**src/rtl/oclib_axim_to_axil_burst.sv**
```systemverilog
//==============================================================================
// Module   : oclib_axim_to_axil_burst
// Purpose  : AXI4 burst to AXI-Lite bridge, one AXI-Lite transaction per beat.
//            Optional macro: OCLIB_AXIM_TO_AXIL_4K_CHECK_EN (4 KB crossing check)
// Revision : 1.0 - initial release
//==============================================================================
`default_nettype none

package oclib_pkg;
    typedef struct packed {
        logic [3:0]  id;
        logic [31:0] addr;
        logic [7:0]  len;
        logic [2:0]  size;
        logic [1:0]  burst;
        logic        lock;
        logic [3:0]  cache;
        logic [2:0]  prot;
        logic        valid;
    } axi4_a_s;

    typedef struct packed {
        logic [31:0] data;
        logic [3:0]  strb;
        logic        last;
        logic        valid;
    } axi4_w_s;

    typedef struct packed {
        axi4_a_s aw;
        axi4_w_s w;
        axi4_a_s ar;
        logic    bready;
        logic    rready;
    } axi4m_32_s;

    typedef struct packed {
        logic [3:0] id;
        logic [1:0] resp;
        logic       valid;
    } axi4_b_s;

    typedef struct packed {
        logic [3:0]  id;
        logic [31:0] data;
        logic [1:0]  resp;
        logic        last;
        logic        valid;
    } axi4_r_s;

    typedef struct packed {
        logic    awready;
        logic    wready;
        logic    arready;
        axi4_b_s b;
        axi4_r_s r;
    } axi4m_32_fb_s;

    typedef struct packed {
        logic [31:0] addr;
        logic [2:0]  prot;
        logic        valid;
    } axil_a_s;

    typedef struct packed {
        logic [31:0] data;
        logic [3:0]  strb;
        logic        valid;
    } axil_w_s;

    typedef struct packed {
        axil_a_s aw;
        axil_w_s w;
        axil_a_s ar;
        logic    bready;
        logic    rready;
    } axil_32_s;

    typedef struct packed {
        logic        awready;
        logic        wready;
        logic        arready;
        logic        bvalid;
        logic [1:0]  bresp;
        logic        rvalid;
        logic [31:0] rdata;
        logic [1:0]  rresp;
    } axil_32_fb_s;
endpackage

module oclib_axim_to_axil_burst #(
    parameter type InType    = oclib_pkg::axi4m_32_s,
    parameter type InFbType  = oclib_pkg::axi4m_32_fb_s,
    parameter type OutType   = oclib_pkg::axil_32_s,
    parameter type OutFbType = oclib_pkg::axil_32_fb_s,
    parameter int  AddrWidth = 32,
    parameter int  DataWidth = 32
) (
    input  logic     clock,
    input  logic     reset,
    input  InType    in,
    output InFbType  inFb,
    output OutType   out,
    input  OutFbType outFb
);

    localparam logic [1:0] c_okay     = 2'b00;
    localparam logic [1:0] c_exokay   = 2'b01;
    localparam logic [1:0] c_slverr   = 2'b10;
    localparam logic [1:0] c_fixed    = 2'b00;
    localparam logic [1:0] c_incr     = 2'b01;
    localparam logic [2:0] c_max_size = 3'($clog2(DataWidth / 8));
    localparam int         c_idw      = $bits(in.aw.id);

    if (($bits(in.w.data) != DataWidth) || ($bits(outFb.rdata) != DataWidth)) begin : g_width_check
        $error("oclib_axim_to_axil_burst: DataWidth does not match the channel data width");
    end

    typedef enum logic [2:0] {
        W_IDLE  = 3'd0,
        W_DATA  = 3'd1,
        W_ISSUE = 3'd2,
        W_RESP  = 3'd3,
        W_DRAIN = 3'd4,
        W_B     = 3'd5
    } wstate_t;

    typedef enum logic [2:0] {
        R_IDLE  = 3'd0,
        R_ISSUE = 3'd1,
        R_WAIT  = 3'd2,
        R_BEAT  = 3'd3,
        R_ERR   = 3'd4
    } rstate_t;

    function automatic logic f_illegal(input logic [2:0] size, input logic [1:0] burst);
        return ((burst != c_fixed) && (burst != c_incr)) || (size > c_max_size);
    endfunction

    // INCR realigns to the beat size after the first (possibly unaligned) beat
    function automatic logic [AddrWidth-1:0] f_next_addr(input logic [AddrWidth-1:0] addr,
                                                         input logic [2:0] size,
                                                         input logic [1:0] burst);
        logic [AddrWidth-1:0] step;
        step = AddrWidth'(1) << size;
        if (burst == c_incr) begin
            return (addr & ~(step - AddrWidth'(1))) + step;
        end
        return addr;
    endfunction

    // EXOKAY folds to OKAY; the remaining codes are already ordered by severity
    function automatic logic [1:0] f_merge(input logic [1:0] acc, input logic [1:0] resp);
        logic [1:0] mapped;
        mapped = (resp == c_exokay) ? c_okay : resp;
        return (mapped > acc) ? mapped : acc;
    endfunction

`ifdef OCLIB_AXIM_TO_AXIL_4K_CHECK_EN
    function automatic logic f_cross_4k(input logic [11:0] addr, input logic [7:0] len,
                                        input logic [2:0] size, input logic [1:0] burst);
        logic [19:0] end_byte;
        end_byte = {8'd0, addr} + (({12'd0, len} + 20'd1) << size);
        return (burst == c_incr) && (end_byte > 20'd4096);
    endfunction
`endif

    logic w_aw_illegal;
    logic w_ar_illegal;

    always_comb begin
`ifdef OCLIB_AXIM_TO_AXIL_4K_CHECK_EN
        w_aw_illegal = f_illegal(in.aw.size, in.aw.burst) ||
                       f_cross_4k(in.aw.addr[11:0], in.aw.len, in.aw.size, in.aw.burst);
        w_ar_illegal = f_illegal(in.ar.size, in.ar.burst) ||
                       f_cross_4k(in.ar.addr[11:0], in.ar.len, in.ar.size, in.ar.burst);
`else
        w_aw_illegal = f_illegal(in.aw.size, in.aw.burst);
        w_ar_illegal = f_illegal(in.ar.size, in.ar.burst);
`endif
    end

    logic w_unused;
    assign w_unused = ^{in.aw.lock, in.aw.cache, in.w.last, in.ar.lock, in.ar.cache};

    // Write engine
    wstate_t                r_wstate;
    logic                   r_awready, r_wready, r_bvalid;
    logic                   r_lawvalid, r_lwvalid, r_lbready;
    logic [c_idw-1:0]       r_wid;
    logic [AddrWidth-1:0]   r_waddr;
    logic [7:0]             r_wlen, r_wbeat;
    logic [2:0]             r_wsize, r_wprot;
    logic [1:0]             r_wburst, r_bresp;
    logic [DataWidth-1:0]   r_wdata;
    logic [DataWidth/8-1:0] r_wstrb;

    always_ff @(posedge clock or posedge reset) begin
        if (reset) begin
            r_wstate   <= W_IDLE;
            r_awready  <= 1'b0;
            r_wready   <= 1'b0;
            r_bvalid   <= 1'b0;
            r_lawvalid <= 1'b0;
            r_lwvalid  <= 1'b0;
            r_lbready  <= 1'b0;
            r_wid      <= '0;
            r_waddr    <= '0;
            r_wlen     <= '0;
            r_wbeat    <= '0;
            r_wsize    <= '0;
            r_wprot    <= '0;
            r_wburst   <= '0;
            r_bresp    <= c_okay;
            r_wdata    <= '0;
            r_wstrb    <= '0;
        end else begin
            case (r_wstate)
                W_IDLE: begin
                    r_awready <= 1'b1;
                    if (in.aw.valid && r_awready) begin
                        r_awready <= 1'b0;
                        r_wready  <= 1'b1;
                        r_wid     <= in.aw.id;
                        r_waddr   <= in.aw.addr[AddrWidth-1:0];
                        r_wlen    <= in.aw.len;
                        r_wsize   <= in.aw.size;
                        r_wburst  <= in.aw.burst;
                        r_wprot   <= in.aw.prot;
                        r_wbeat   <= '0;
                        if (w_aw_illegal) begin
                            r_bresp  <= c_slverr;
                            r_wstate <= W_DRAIN;
                        end else begin
                            r_bresp  <= c_okay;
                            r_wstate <= W_DATA;
                        end
                    end
                end
                W_DATA: begin
                    if (in.w.valid && r_wready) begin
                        r_wready   <= 1'b0;
                        r_wdata    <= in.w.data;
                        r_wstrb    <= in.w.strb;
                        r_lawvalid <= 1'b1;
                        r_lwvalid  <= 1'b1;
                        r_wstate   <= W_ISSUE;
                    end
                end
                W_ISSUE: begin
                    if (outFb.awready) r_lawvalid <= 1'b0;
                    if (outFb.wready)  r_lwvalid  <= 1'b0;
                    if ((!r_lawvalid || outFb.awready) && (!r_lwvalid || outFb.wready)) begin
                        r_lbready <= 1'b1;
                        r_wstate  <= W_RESP;
                    end
                end
                W_RESP: begin
                    if (outFb.bvalid && r_lbready) begin
                        r_lbready <= 1'b0;
                        r_bresp   <= f_merge(r_bresp, outFb.bresp);
                        if (r_wbeat == r_wlen) begin
                            r_bvalid <= 1'b1;
                            r_wstate <= W_B;
                        end else begin
                            r_wbeat  <= r_wbeat + 8'd1;
                            r_waddr  <= f_next_addr(r_waddr, r_wsize, r_wburst);
                            r_wready <= 1'b1;
                            r_wstate <= W_DATA;
                        end
                    end
                end
                W_DRAIN: begin
                    if (in.w.valid && r_wready) begin
                        if (r_wbeat == r_wlen) begin
                            r_wready <= 1'b0;
                            r_bvalid <= 1'b1;
                            r_wstate <= W_B;
                        end else begin
                            r_wbeat <= r_wbeat + 8'd1;
                        end
                    end
                end
                W_B: begin
                    if (in.bready) begin
                        r_bvalid <= 1'b0;
                        r_wstate <= W_IDLE;
                    end
                end
                default: r_wstate <= W_IDLE;
            endcase
        end
    end

    // Read engine
    rstate_t              r_rstate;
    logic                 r_arready, r_rvalid, r_rlast;
    logic                 r_larvalid, r_lrready;
    logic [c_idw-1:0]     r_rid;
    logic [AddrWidth-1:0] r_raddr;
    logic [7:0]           r_rlen, r_rbeat;
    logic [2:0]           r_rsize, r_rprot;
    logic [1:0]           r_rburst, r_rresp;
    logic [DataWidth-1:0] r_rdata;

    always_ff @(posedge clock or posedge reset) begin
        if (reset) begin
            r_rstate   <= R_IDLE;
            r_arready  <= 1'b0;
            r_rvalid   <= 1'b0;
            r_rlast    <= 1'b0;
            r_larvalid <= 1'b0;
            r_lrready  <= 1'b0;
            r_rid      <= '0;
            r_raddr    <= '0;
            r_rlen     <= '0;
            r_rbeat    <= '0;
            r_rsize    <= '0;
            r_rprot    <= '0;
            r_rburst   <= '0;
            r_rresp    <= c_okay;
            r_rdata    <= '0;
        end else begin
            case (r_rstate)
                R_IDLE: begin
                    r_arready <= 1'b1;
                    if (in.ar.valid && r_arready) begin
                        r_arready <= 1'b0;
                        r_rid     <= in.ar.id;
                        r_raddr   <= in.ar.addr[AddrWidth-1:0];
                        r_rlen    <= in.ar.len;
                        r_rsize   <= in.ar.size;
                        r_rburst  <= in.ar.burst;
                        r_rprot   <= in.ar.prot;
                        r_rbeat   <= '0;
                        if (w_ar_illegal) begin
                            r_rvalid <= 1'b1;
                            r_rdata  <= '0;
                            r_rresp  <= c_slverr;
                            r_rlast  <= (in.ar.len == 8'd0);
                            r_rstate <= R_ERR;
                        end else begin
                            r_larvalid <= 1'b1;
                            r_rstate   <= R_ISSUE;
                        end
                    end
                end
                R_ISSUE: begin
                    if (outFb.arready) begin
                        r_larvalid <= 1'b0;
                        r_lrready  <= 1'b1;
                        r_rstate   <= R_WAIT;
                    end
                end
                R_WAIT: begin
                    if (outFb.rvalid) begin
                        r_lrready <= 1'b0;
                        r_rdata   <= outFb.rdata;
                        r_rresp   <= outFb.rresp;
                        r_rlast   <= (r_rbeat == r_rlen);
                        r_rvalid  <= 1'b1;
                        r_rstate  <= R_BEAT;
                    end
                end
                R_BEAT: begin
                    if (in.rready) begin
                        r_rvalid <= 1'b0;
                        if (r_rlast) begin
                            r_rstate <= R_IDLE;
                        end else begin
                            r_raddr    <= f_next_addr(r_raddr, r_rsize, r_rburst);
                            r_rbeat    <= r_rbeat + 8'd1;
                            r_larvalid <= 1'b1;
                            r_rstate   <= R_ISSUE;
                        end
                    end
                end
                R_ERR: begin
                    if (in.rready) begin
                        if (r_rlast) begin
                            r_rvalid <= 1'b0;
                            r_rstate <= R_IDLE;
                        end else begin
                            r_rbeat <= r_rbeat + 8'd1;
                            r_rlast <= ((r_rbeat + 8'd1) == r_rlen);
                        end
                    end
                end
                default: r_rstate <= R_IDLE;
            endcase
        end
    end

    always_comb begin
        inFb           = '0;
        inFb.awready   = r_awready;
        inFb.wready    = r_wready;
        inFb.arready   = r_arready;
        inFb.b.valid   = r_bvalid;
        inFb.b.id      = r_wid;
        inFb.b.resp    = r_bresp;
        inFb.r.valid   = r_rvalid;
        inFb.r.id      = r_rid;
        inFb.r.data    = r_rdata;
        inFb.r.resp    = r_rresp;
        inFb.r.last    = r_rlast;

        out            = '0;
        out.aw.valid   = r_lawvalid;
        out.aw.addr    = 32'(r_waddr);
        out.aw.prot    = r_wprot;
        out.w.valid    = r_lwvalid;
        out.w.data     = r_wdata;
        out.w.strb     = r_wstrb;
        out.bready     = r_lbready;
        out.ar.valid   = r_larvalid;
        out.ar.addr    = 32'(r_raddr);
        out.ar.prot    = r_rprot;
        out.rready     = r_lrready;
    end

endmodule

`default_nettype wire
```
**config.mk**
```make
export PLATFORM = ihp-sg13g2
export DESIGN_NAME = oclib_axim_to_axil_burst
export DESIGN_NICKNAME = d
export VERILOG_FILES = /design/src/rtl/oclib_axim_to_axil_burst.sv
export SDC_FILE = /design/constraint.sdc
export NUM_CORES = 1
export LEC_CHECK = 0
export BUFFER_PORTS_ARGS = -buffer_cell sg13g2_buf_2
export CAP_MARGIN = 10
export CORE_MARGIN = 20
export CORE_UTILIZATION = 50
export CTS_BUF_LIST = sg13g2_buf_16
export DETAILED_ROUTE_END_ITERATION = 8
export PLACE_DENSITY = 0.77
export RECOVER_POWER = 25
export SKIP_LAST_GASP = 1
export SYNTH_ARGS = -nofsm -noshare
export SYNTH_HDL_FRONTEND = slang
export SYNTH_SLANG_ARGS = --single-unit
export TNS_END_PERCENT = 20
```
**constraint.sdc**
```tcl
create_clock -name clock -period 4.9 [get_ports clock]
set_input_delay 0.49 -clock clock [delete_from_list [all_inputs] [get_ports clock]]
set_output_delay 0.49 -clock clock [all_outputs]
set_load 0.02 [all_outputs]
```
==> results by group, run 1 <==
Run status
  – Status: finished, final reports clean

Synthesis
  – Multiplexer area fraction after synthesis: 6.35%
  – Number of distinct library cells after synthesis: 34
  – XOR/XNOR Fraction of Synth Area: 1.69%
  – Post-synthesis simple-gate area fraction: 22.4%
  – Syn avg cell area: 15.9 µm²
  – Post-synthesis net count: 1,543
  – Yosys warnings: 1
  – Mapped cell area: 21,400 µm²
  – Compound-Gate Fraction of Synth Area: 13.8%
  – Largest family of logic cells by synthesized area: simple AND/OR/NAND/NOR gates
  – Cell count after synthesis: 1,344
  – Register bit count reported by yosys: 209
  – Seq/Total Area, Yosys: 47.8%

Floorplanning
  – Die Footprint: 61,000 µm²
  – Die W: 247 µm
  – TAP cells: 0
  – I/O pin cnt: 360
  – Core Area: 42,100 µm²
  – Row count: 54
  – Die height: 247 µm
  – Initial cell density of the core: 50.9%

Global route
  – Vias in the first global route: 11,200
  – Pin count of the biggest net entering global routing: 9
  – Initial antenna violation count: 0
  – Grt total ovfl: 0
  – Total GRT Usage: 10.9%
  – Global-route wire length before repair: 79,000 µm

Timing
  – Final Slew Violations: 0
  – Worst-Margin Slew: 0.503 ns
  – Post-layout minimum cycle time: 2.14 ns
  – RSZ-0062 raised after global routing: no
  – Final hold vios: 0
  – Max-fanout violation count: 0
  – Setup Skew: 0.00794 ns
  – Maximum clock frequency: 467 MHz
  – Max_slew headroom: 79.9%
  – Tcrit/Tclk final: 43.7%
  – Setup TNS: 0 ns
  – Final setup viols: 0
  – Hold Slack: 0.282 ns
  – Final setup margin: 2.76 ns

Finish
  – Share of layout cells above drive strength 1: 17.1%
  – Final Instance Count excl. Fillers: 1,722
  – Antenna cell count: 0
  – Area growth syn-to-layout: 19.9%
  – Layout filler cell count: 2,202
  – Nets: 1,920

Clock tree
  – CTS HTree Levels: 2
  – Cts hold-fix bufs: 0
  – Clk slew on worst S/H paths: 0.02 ns
  – CTS Buffer Depth: 3
  – Clock latency on the worst-skew pair: 0.25 ns
  – Inserted Clock Buffers: 32
  – Number of setup buffers added after CTS: 0
  – CTS sink cnt: 209
  – Post-CTS sizing: 0
  – Clock Tree Root: buf_16
  – CTS tree: done

Worst setup path
  – Crit path cell chain: nand3b_1 -> or4_1 -> a21oi_2 -> or2_1 -> buf_1 -> buf_1 -> buf_1 -> buf_1 -> o21ai_1 -> a22oi_1
  – Worst setup SP type: flop
  – Worst path bufs/invs: 4
  – Worst Path Required: 5.02 ns
  – Critical Path Source: r_wstate[0]
  – Most common cell on crit path: buf_1
  – CP max stage delay: 0.32 ns
  – CP Capture Type: flop
  – Crit path kind: flop to flop
  – Worst-path fanout max: 8
  – CP top delay family: simple AND/OR/NAND/NOR gates
  – FF-to-FF Start: r_wstate[0]
  – CP max stage cell: nand3b_1
  – WP data arrival: 2.26 ns
  – Reg2Reg Depth: 10
  – Logic depth of the worst path, buffers included: 10

Drt
  – DRT iter0 DRCs: 671
  – Residual DRC: 0
  – Metal2 WL: 26,600 µm
  – Routed wire per std cell: 30.3 µm
  – Metal4 routed WL: 2020 µm
  – Remaining antenna violation count: 0
  – Final wirelength: 52,200 µm
  – Via Count: 11,200
  – Mean number of vias per cell: 6.51
  – Wire length on Metal3: 23,600 µm
  – TritonRoute pass-1 iters: 5

Pwr
  – Leakage: 1180 nW
  – VDD IR max: 8.11 mV
  – Total Power: 7.60 mW
  – Power density cells: 296 nW/µm²

Min path
  – Worst hold path class: flop to flop
  – Hold path start: r_rresp[1]
  – Worst hold stages: 2

Placement
  – Dpl hpwl: 42,100 µm
  – I/O Buffers: 348
  – Placer Congestion: 0.594
  – Placed cell count: 1,687
  – Dpl ws: 2.66 ns

Run
  – Max cap viols: 0
[path summary, 6_finish.rpt]
path,end,slack (ns)
max,r_waddr[9],2.76
min,r_rresp[1],0.28
max reg2reg,r_waddr[9],2.76
min reg2reg,r_rresp[1],0.28
max in group asynchronous,r_rid[0],3.09
min in group asynchronous,r_waddr[13],0.63
[routing by layer]
metal   vias up  GRT usage [%]  share of wire [%]
Metal5        -              0              0.035
Metal4        5          0.157                3.9
Metal3      343           17.1                 45
Metal2     5289           27.3                 51
Metal1     5578              -                  -
[worst reg2reg max path: stages (launching register included)]
cell	delay, ns
dfrbpq_1	0.25
nand3b_1	0.32
or4_1	0.25
a21oi_2	0.15
or2_1	0.19
buf_1	0.14
buf_1	0.17
buf_1	0.19
buf_1	0.19
o21ai_1	0.08
a22oi_1	0.09
[cell usage after synthesis (all sizes together)]
cell    count  area (µm²)
a21o       25         318
a21oi      57         528
a221oi     36         523
a22oi      29         315
and2       27         245
and3       18         229
and4       12         174
buf       133        1190
dfrbpq    209       10200
inv        93         506
mux2       75        1360
nand2      81         591
nand2b     28         254
nand3      76         689
nand3b     18         229
nand4      20         218
nor2      103         755
nor2b      19         172
nor3       39         361
nor4       30         359
o21ai     141        1280
or2        34         308
or3         7        88.9
or4         9         131
xnor2      13         189
xor2       12         174
[logic make-up (layout without fill, tap and decap cells)]
kind of cell    count (synthesis)  after routing
simple gates                  521            521
compound gates                288            288
buf+inv                       226            604
flops                         209            209
mux                            75             75
xor+xnor                       25             25
[per-stage QoR]
step | utilization, % | instance area, µm²
after global routing | 61.0 | 25700
after global placement | 57.7 | 24300
final | 61.0 | 25700
after CTS | 61.4 | 25900
after detailed placement | 57.7 | 24300
after floorplan | - | 21400
[layout make-up]
class	count	area, µm²	share of cell area, %
multi-input cells	909	9490	36.9
clock buffers	34	1540	6.00
repair buffers	476	3910	15.2
inverters	93	506	1.97
clock inverters	1	5.44	0.0212
flip-flops and latches	209	10200	39.8
[report_power, final]
group | switching (mW) | internal [mW] | total, mW
logic | 1.46 | 0.955 | 2.41
clock network | 0.508 | 1.01 | 1.52
registers | 0.420 | 3.25 | 3.67
[placed cells by master, fill, tap and decap left out, types with 9 or more instances in the layout]
master,count
buf_2,252
buf_1,224
dfrbpq_1,209
o21ai_1,141
nor2_1,101
inv_1,94
nand2_1,80
nand3_1,76
mux2_1,75
a21oi_1,55
nor3_1,38
a221oi_1,36
or2_1,34
buf_16,34
a22oi_1,29
nand2b_1,28
and2_1,27
nor4_1,27
a21o_1,25
nand4_1,20
nor2b_1,19
nand3b_1,18
and3_1,18
xnor2_1,13
and4_1,12
xor2_1,12
or4_1,9
[registers in the layout (all words and copies together), names as in the netlist, 8 cells and up]
signal,count
r_raddr,32
r_rbeat,8
r_rdata,32
r_rlen,8
r_waddr,32
r_wbeat,8
r_wdata,32
r_wlen,8
Power figures use the tool's default switching activity.
==> inputs of run 2 (changes only) <==
ABC_AREA = 1   (was unset)
CORE_UTILIZATION = 48   (was 50)
PLACE_DENSITY = 0.78   (was 0.77)
clock period = 1.8 ns   (was 4.9 ns; I/O delays follow)
==> run 2 against run 1 <==
  * The run now ends with negative setup slack unresolved
  * Count of clock-buffer cells in the layout unchanged
  * Routed wire length fell by 5.7%
  * Flip-flop and latch count unchanged
  * Non-clock buffer count increased by 143
  * Area after synthesis decreased by 6.1%
  * Core utilization grew 3.2 points
  * Setup slack lost 2.9 ns
  * Final cell count is 6.5% higher
  * Critical path depth is 15 higher
  * Highest routed layer is now Metal4
==> results by group, run 2 <==
Run status
  – Status: finished, violations left
  – Failing checks: negative setup slack

Synthesis
  – Main synth FF type: dfrbpq_1
  – Mapped cell area: 20,100 µm²
  – Post-synthesis net count: 1,449
  – Area leader, netlist: dfrbpq_1
  – Top cell type's share of synthesized area: 50.9%
  – Most frequent cell after synthesis: dfrbpq_1
  – Yosys warnings: 1
  – Cell count after synthesis: 1,250
  – Register bit count reported by yosys: 209
  – Top post-synthesis cells by area: dfrbpq_1, o21ai_1, mux2_1
  – Number of distinct library cells after synthesis: 34
  – Syn avg cell area: 16.1 µm²
  – Seq/Total Area, Yosys: 50.9%
  – Post-synth top cells: dfrbpq_1, inv_1, o21ai_1

Global route
  – Grt total ovfl: 0
  – Initial antenna violation count: 0
  – Pin count of the biggest net entering global routing: 9
  – Global-route wire length before repair: 73,200 µm
  – Vias in the first global route: 10,800
  – Total GRT Usage: 10.4%

Drt
  – Routed wire per std cell: 26.8 µm
  – Via Count: 10,500
  – TritonRoute pass-1 iters: 5
  – Mean number of vias per cell: 5.75
  – Final wirelength: 49,200 µm
  – DRT iter0 DRCs: 619
  – Wire length on Metal3: 21,600 µm
  – Remaining antenna violation count: 0
  – Metal2 WL: 25,800 µm
  – Residual DRC: 0
  – Metal4 routed WL: 1870 µm

Timing
  – Setup Skew: 0.00675 ns
  – Maximum clock frequency: 504 MHz
  – Setup TNS: -2.27 ns
  – Post-layout minimum cycle time: 1.98 ns
  – Max-fanout violation count: 0
  – Final setup margin: -0.184 ns
  – Final hold vios: 0
  – Final setup viols: 30
  – Final Slew Violations: 0
  – Worst-Margin Slew: 0.532 ns
  – Tcrit/Tclk final: 110%
  – RSZ-0062 raised after global routing: yes
  – Max_slew headroom: 78.8%

Floorplanning
  – Initial cell density of the core: 49.1%
  – Die Footprint: 59,900 µm²
  – Core Area: 41,000 µm²
  – Row count: 53
  – Die height: 245 µm
  – I/O pin cnt: 360
  – TAP cells: 0
  – Die W: 245 µm

Clock tree
  – CTS HTree Levels: 2
  – CTS sink cnt: 209
  – Clk slew on worst S/H paths: 0.02 ns
  – Cts hold-fix bufs: 0
  – CTS Buffer Depth: 3
  – Clock latency on the worst-skew pair: 0.25 ns
  – Inserted Clock Buffers: 32
  – Clock Tree Root: buf_16
  – CTS tree: done

Worst setup path
  – Reg2Reg Setup Slack: -0.18 ns
  – CP Capture Type: flop
  – Crit Reg-Reg Endpoint: r_waddr[2]
  – FF-to-FF Start: r_wsize[2]
  – Worst Path Required: 1.93 ns
  – WP data arrival: 2.11 ns
  – Reg2Reg Depth: 25
  – Crit path kind: flop to flop
  – Worst-path fanout max: 3
  – Worst setup SP type: flop

Finish
  – Antenna cell count: 0
  – Nets: 2,032
  – Most frequent cells in the layout: buf_2, buf_1, dfrbpq_1
  – Most common cell after layout, fill and taps aside: buf_2
  – Share of layout cells above drive strength 1: 26.0%
  – Area growth syn-to-layout: 30.7%
  – Final Instance Count excl. Fillers: 1,834
  – Final core area utilization: 64.2%

Pwr
  – Total Power: 22.5 mW
  – Leakage: 1110 nW
  – Net switching power: 7.12 mW
  – VDD IR max: 14.4 mV
  – Combinational share of power: 36.5%
  – Clock Power Share: 18.3%
  – Internal Power: 15.4 mW
  – Power density cells: 857 nW/µm²
  – Switch share: 31.6%
  – Flop pwr share: 45.2%

Placement
  – Placed cell count: 1,724
  – Dpl hpwl: 38,500 µm
  – Placer Congestion: 0.577
  – I/O Buffers: 348

Min path
  – Worst hold stages: 3
  – Worst hold path class: input port to flop
  – Hold Path Sink: r_rdata[14]
  – Hold path start: outFb[16]

Run
  – Max cap viols: 0
-- run 2: cell count changes after synthesis, sizes merged, moves of 17 or more --
cell	before	now
nand2	81	123
buf	133	70
nand2b	28	11
nor4	30	9
a221oi	36	5
o21ai	141	162
or2	34	2
a21oi	57	81
inv	93	169
and2	27	1
xnor2	13	36
and3	18	1
-- run 2: power groups by stage --
stage | sequential (mW) | clock, mW | combinational [mW]
2_1_floorplan | 10.8 | 0 | 4.30
3_3_place_gp | 10.1 | 0 | 7.53
3_5_place_dp | 10.2 | 0 | 7.70
4_1_cts | 10.2 | 4.16 | 8.07
5_1_grt | 10.4 | 4.33 | 9.00
6_report | 10.2 | 4.13 | 8.23
-- run 2: per-stage QoR --
| step | hold slack [ns] | cell area (µm²) | setup WS, ns |
|---|---|---|---|
| after floorplan | 0.259 | 20100 | -0.115 |
| after global placement | 0.288 | 24100 | -0.0443 |
| after detailed placement | 0.290 | 24100 | -0.111 |
| after CTS | 0.0724 | 26100 | -0.0993 |
| after global routing | 0.0691 | 26300 | -0.342 |
| final | 0.0994 | 26300 | -0.184 |
-- run 2: repair_timing --
action | CTS | global route
setup endpoints to repair | 23 | 91
pin swaps | 7 | 12
setup buffers | 70 | 20
gates resized for setup | 7 | 28
-- run 2: logic make-up after synthesis --
| kind of cell | share of synthesized area (%) |
|---|---|
| and+or+nand+nor | 16.6 |
| buffers and inverters | 8.65 |
| muxes | 6.13 |
| DFF | 50.9 |
| AOI/OAI and AO/OA | 14.3 |
| xor gates and xnor gates | 3.39 |
-- run 2: critical path, cell delays in order (launching register included) --
cell and delay [ns]:
dfrbpq_2 0.18, buf_8 0.09, inv_16 0.02, nand2_2 0.04, nor3_2 0.09, nand2_2 0.07
buf_1 0.08, buf_1 0.06, buf_1 0.07, buf_1 0.07, buf_1 0.06, buf_1 0.06
buf_1 0.08, buf_1 0.07, buf_1 0.06, buf_1 0.06, buf_1 0.07, buf_1 0.07
buf_1 0.06, buf_1 0.07, buf_1 0.07, buf_1 0.06, buf_1 0.06, nand2_1 0.04
o21ai_1 0.06, mux2_1 0.11
-- run 2: cell type report --
| type | count | area (µm²) |
|---|---|---|
| multi-input combinational | 802 | 8250 |
| timing repair buffer | 619 | 5270 |
| clock inverter | 1 | 5.44 |
| fill | 2016 | 14700 |
| inverter | 169 | 969 |
| sequential | 209 | 10200 |
| clock buffer | 34 | 1540 |
-- run 2: routing by layer --
metal	part of all wire [%]	vias to the layer above	track usage, %
Metal1	-	5500	-
Metal2	52	4786	26.0
Metal3	44	262	16.1
Metal4	3.8	0	0.566
Metal5	0	-	0
-- run 2: how the worst max path moves through the flow --
stage	startpoint	to	slack, ns
after floorplan	r_wsize[2]	r_waddr[30]	-0.11
after detailed placement	r_wsize[1]	r_waddr[30]	-0.11
after CTS	r_rsize[1]	r_raddr[22]	-0.1
after global placement	r_wsize[1]	r_waddr[30]	-0.04
final	r_wsize[2]	r_waddr[2]	-0.18
after global routing	r_rsize[1]	r_raddr[20]	-0.34
==> inputs of run 3 (changes only) <==
PLACE_DENSITY = 0.8   (was 0.78)
==> run 3 against run 2 <==
  * The flow still finishes with violations (negative setup slack)
  * Via count grew 0.21%
  * Combinational power shrank 2.7%
  * Setup slack gained 0.032 ns
  * Sequential power hardly changed
  * Final cell count is 1.8% lower
  * First-iteration DRC count grew 6.8%
  * Global-route usage about the same
  * Sequential share of layout area grew 0.46 points
  * Routed wire length decreased by 0.72%
  * Flip-flop and latch count unchanged
  * Register-to-register slack improved by 0.03 ns
  * Largest power group unchanged
==> results by group, run 3 (synthesis gave the netlist of run 2 again) <==
Global route
  – Global-route wire length before repair: 73,300 µm
  – Pin count of the biggest net entering global routing: 9
  – Grt total ovfl: 0
  – Vias in the first global route: 10,600
  – Total GRT Usage: 10.4%
  – Initial antenna violation count: 0

Pwr
  – Flop pwr share: 45.7%
  – Switch share: 31.5%
  – VDD IR max: 10.7 mV
  – Clock Power Share: 18.4%
  – Internal Power: 15.3 mW
  – Combinational share of power: 35.8%
  – Leakage: 1130 nW
  – Net switching power: 7.05 mW
  – Power density cells: 860 nW/µm²

Worst setup path
  – Worst Path Required: 1.93 ns
  – CP Capture Type: flop
  – Crit path kind: flop to flop
  – Worst setup SP type: flop
  – Worst-path fanout max: 4
  – WP data arrival: 2.08 ns

Floorplanning
  – Die height: 245 µm
  – Die Footprint: 59,900 µm²
  – I/O pin cnt: 360
  – Die W: 245 µm
  – Row count: 53
  – TAP cells: 0
  – Initial cell density of the core: 49.1%
  – Core Area: 41,000 µm²

Clock tree
  – CTS sink cnt: 209
  – Clock latency on the worst-skew pair: 0.25 ns
  – CTS tree: done
  – Cts hold-fix bufs: 0
  – Inserted Clock Buffers: 32
  – CTS HTree Levels: 2
  – Clk slew on worst S/H paths: 0.03 ns
  – CTS Buffer Depth: 3
  – Clock Tree Root: buf_16

Placement
  – Placer Congestion: 0.569
  – I/O Buffers: 348
  – Dpl hpwl: 39,400 µm
  – Dpl ws: -0.136 ns

Drt
  – Mean number of vias per cell: 5.87
  – DRT iter0 DRCs: 661
  – Routed wire per std cell: 27.1 µm
  – Final wirelength: 48,900 µm
  – Via Count: 10,600
  – Remaining antenna violation count: 0
  – TritonRoute pass-1 iters: 5
  – Residual DRC: 0

Finish
  – Nets: 1,999
  – Antenna cell count: 0
  – Most common cell after layout, fill and taps aside: buf_2
  – Layout filler cell count: 1,994
  – Most frequent cells in the layout: buf_2, buf_1, dfrbpq_1
  – Area growth syn-to-layout: 29.1%
  – Share of layout cells above drive strength 1: 26.2%

Timing
  – RSZ-0062 raised after global routing: yes
  – Maximum clock frequency: 512 MHz
  – Setup Skew: 0.00631 ns
  – Final setup viols: 29
  – Tcrit/Tclk final: 108%
  – Final Slew Violations: 0
  – Worst-Margin Slew: 0.301 ns
  – Final hold vios: 0
  – Max_slew headroom: 88.0%
  – Max-fanout violation count: 0
  – Final setup margin: -0.152 ns
  – Post-layout minimum cycle time: 1.95 ns
  – Hold Slack: 0.101 ns

Run
  – Max cap viols: 0

Min path
  – Worst hold path class: input port to flop

Run status
  – Status: finished, violations left
  – Failing checks: negative setup slack
[run 3: cell count changes in the layout (fill, tap and decap cells not counted), sizes merged]
cell / before / now
buf: 653 / 620
[run 3: path summary, 6_finish.rpt]
check	startpoint	end	slack (ns)	depth (start not counted)
setup / recovery	r_wsize[2]	r_waddr[31]	-0.15	20
hold / removal	in[11]	r_rburst[0]	0.10	3
setup reg to reg	r_wsize[2]	r_waddr[31]	-0.15	20
hold reg to reg	r_larvalid	r_larvalid	0.29	2
max in group asynchronous	reset	r_wsize[2]	0.73	5
min in group asynchronous	reset	r_waddr[5]	0.54	3
[run 3: cell type report]
| cell class | instances | area [µm²] | share of cell area, % |
|---|---|---|---|
| clock buffer | 34 | 1540 | 5.93 |
| multi-input combinational | 802 | 8230 | 31.7 |
| clock inverter | 1 | 5.44 | 0.0209 |
| sequential | 209 | 10200 | 39.4 |
| inverter | 169 | 969 | 3.73 |
| timing repair buffer | 586 | 4990 | 19.2 |
[run 3: power by group through the flow]
stage | clock network, mW | logic (mW) | registers [mW]
4_1_cts | 4.14 | 8.04 | 10.2
6_report | 4.12 | 8.01 | 10.2
2_1_floorplan | 0 | 4.30 | 10.8
3_5_place_dp | 0 | 7.77 | 10.2
3_3_place_gp | 0 | 7.54 | 10.1
5_1_grt | 4.31 | 8.80 | 10.4
[run 3: worst max-delay path, cell delays in order (launching register included)]
cell and delay (ns):
dfrbpq_2 0.24, inv_16 0.04, nand2_2 0.06, nor3_2 0.09, nand2_2 0.07, nand2_2 0.04
nand2_2 0.06, nand2_2 0.04, nand2_2 0.05, nand3_1 0.06, nand3_1 0.12, nand2_2 0.07
buf_1 0.07, nand4_1 0.16, nor4_2 0.18, buf_2 0.13, nand3_1 0.10, nand2_1 0.06
nand3b_1 0.10, nand2b_1 0.06, nand2_1 0.05
[run 3: routing by layer]
layer | GRT usage [%] | routed length, µm
Metal5 | 0 | 6
Metal4 | 0.0661 | 1400
Metal3 | 16.2 | 21400
Metal2 | 26.2 | 26000
[run 3: stage by stage]
step	instance area (µm²)	cells	power (mW)	TNS (ns)	utilization, %
finish	26000	1801	22.4	-1.95	63.4
global route	26000	1801	23.5	-11.34	63.4
CTS	25900	1803	22.4	-1.38	63.3
detailed placement	24000	1722	18.0	-1.65	58.7
global placement	24000	1722	17.7	-0.0687	58.7
floorplan	20100	1250	15.1	-0.647	-
[run 3: timing repair]
item / in CTS / in global routing
endpoints found under the setup margin: 31 / 95
resized for setup: 8 / 22
gates cloned: 0 / 0
pin swaps: 6 / 16
setup buffers: 46 / 15
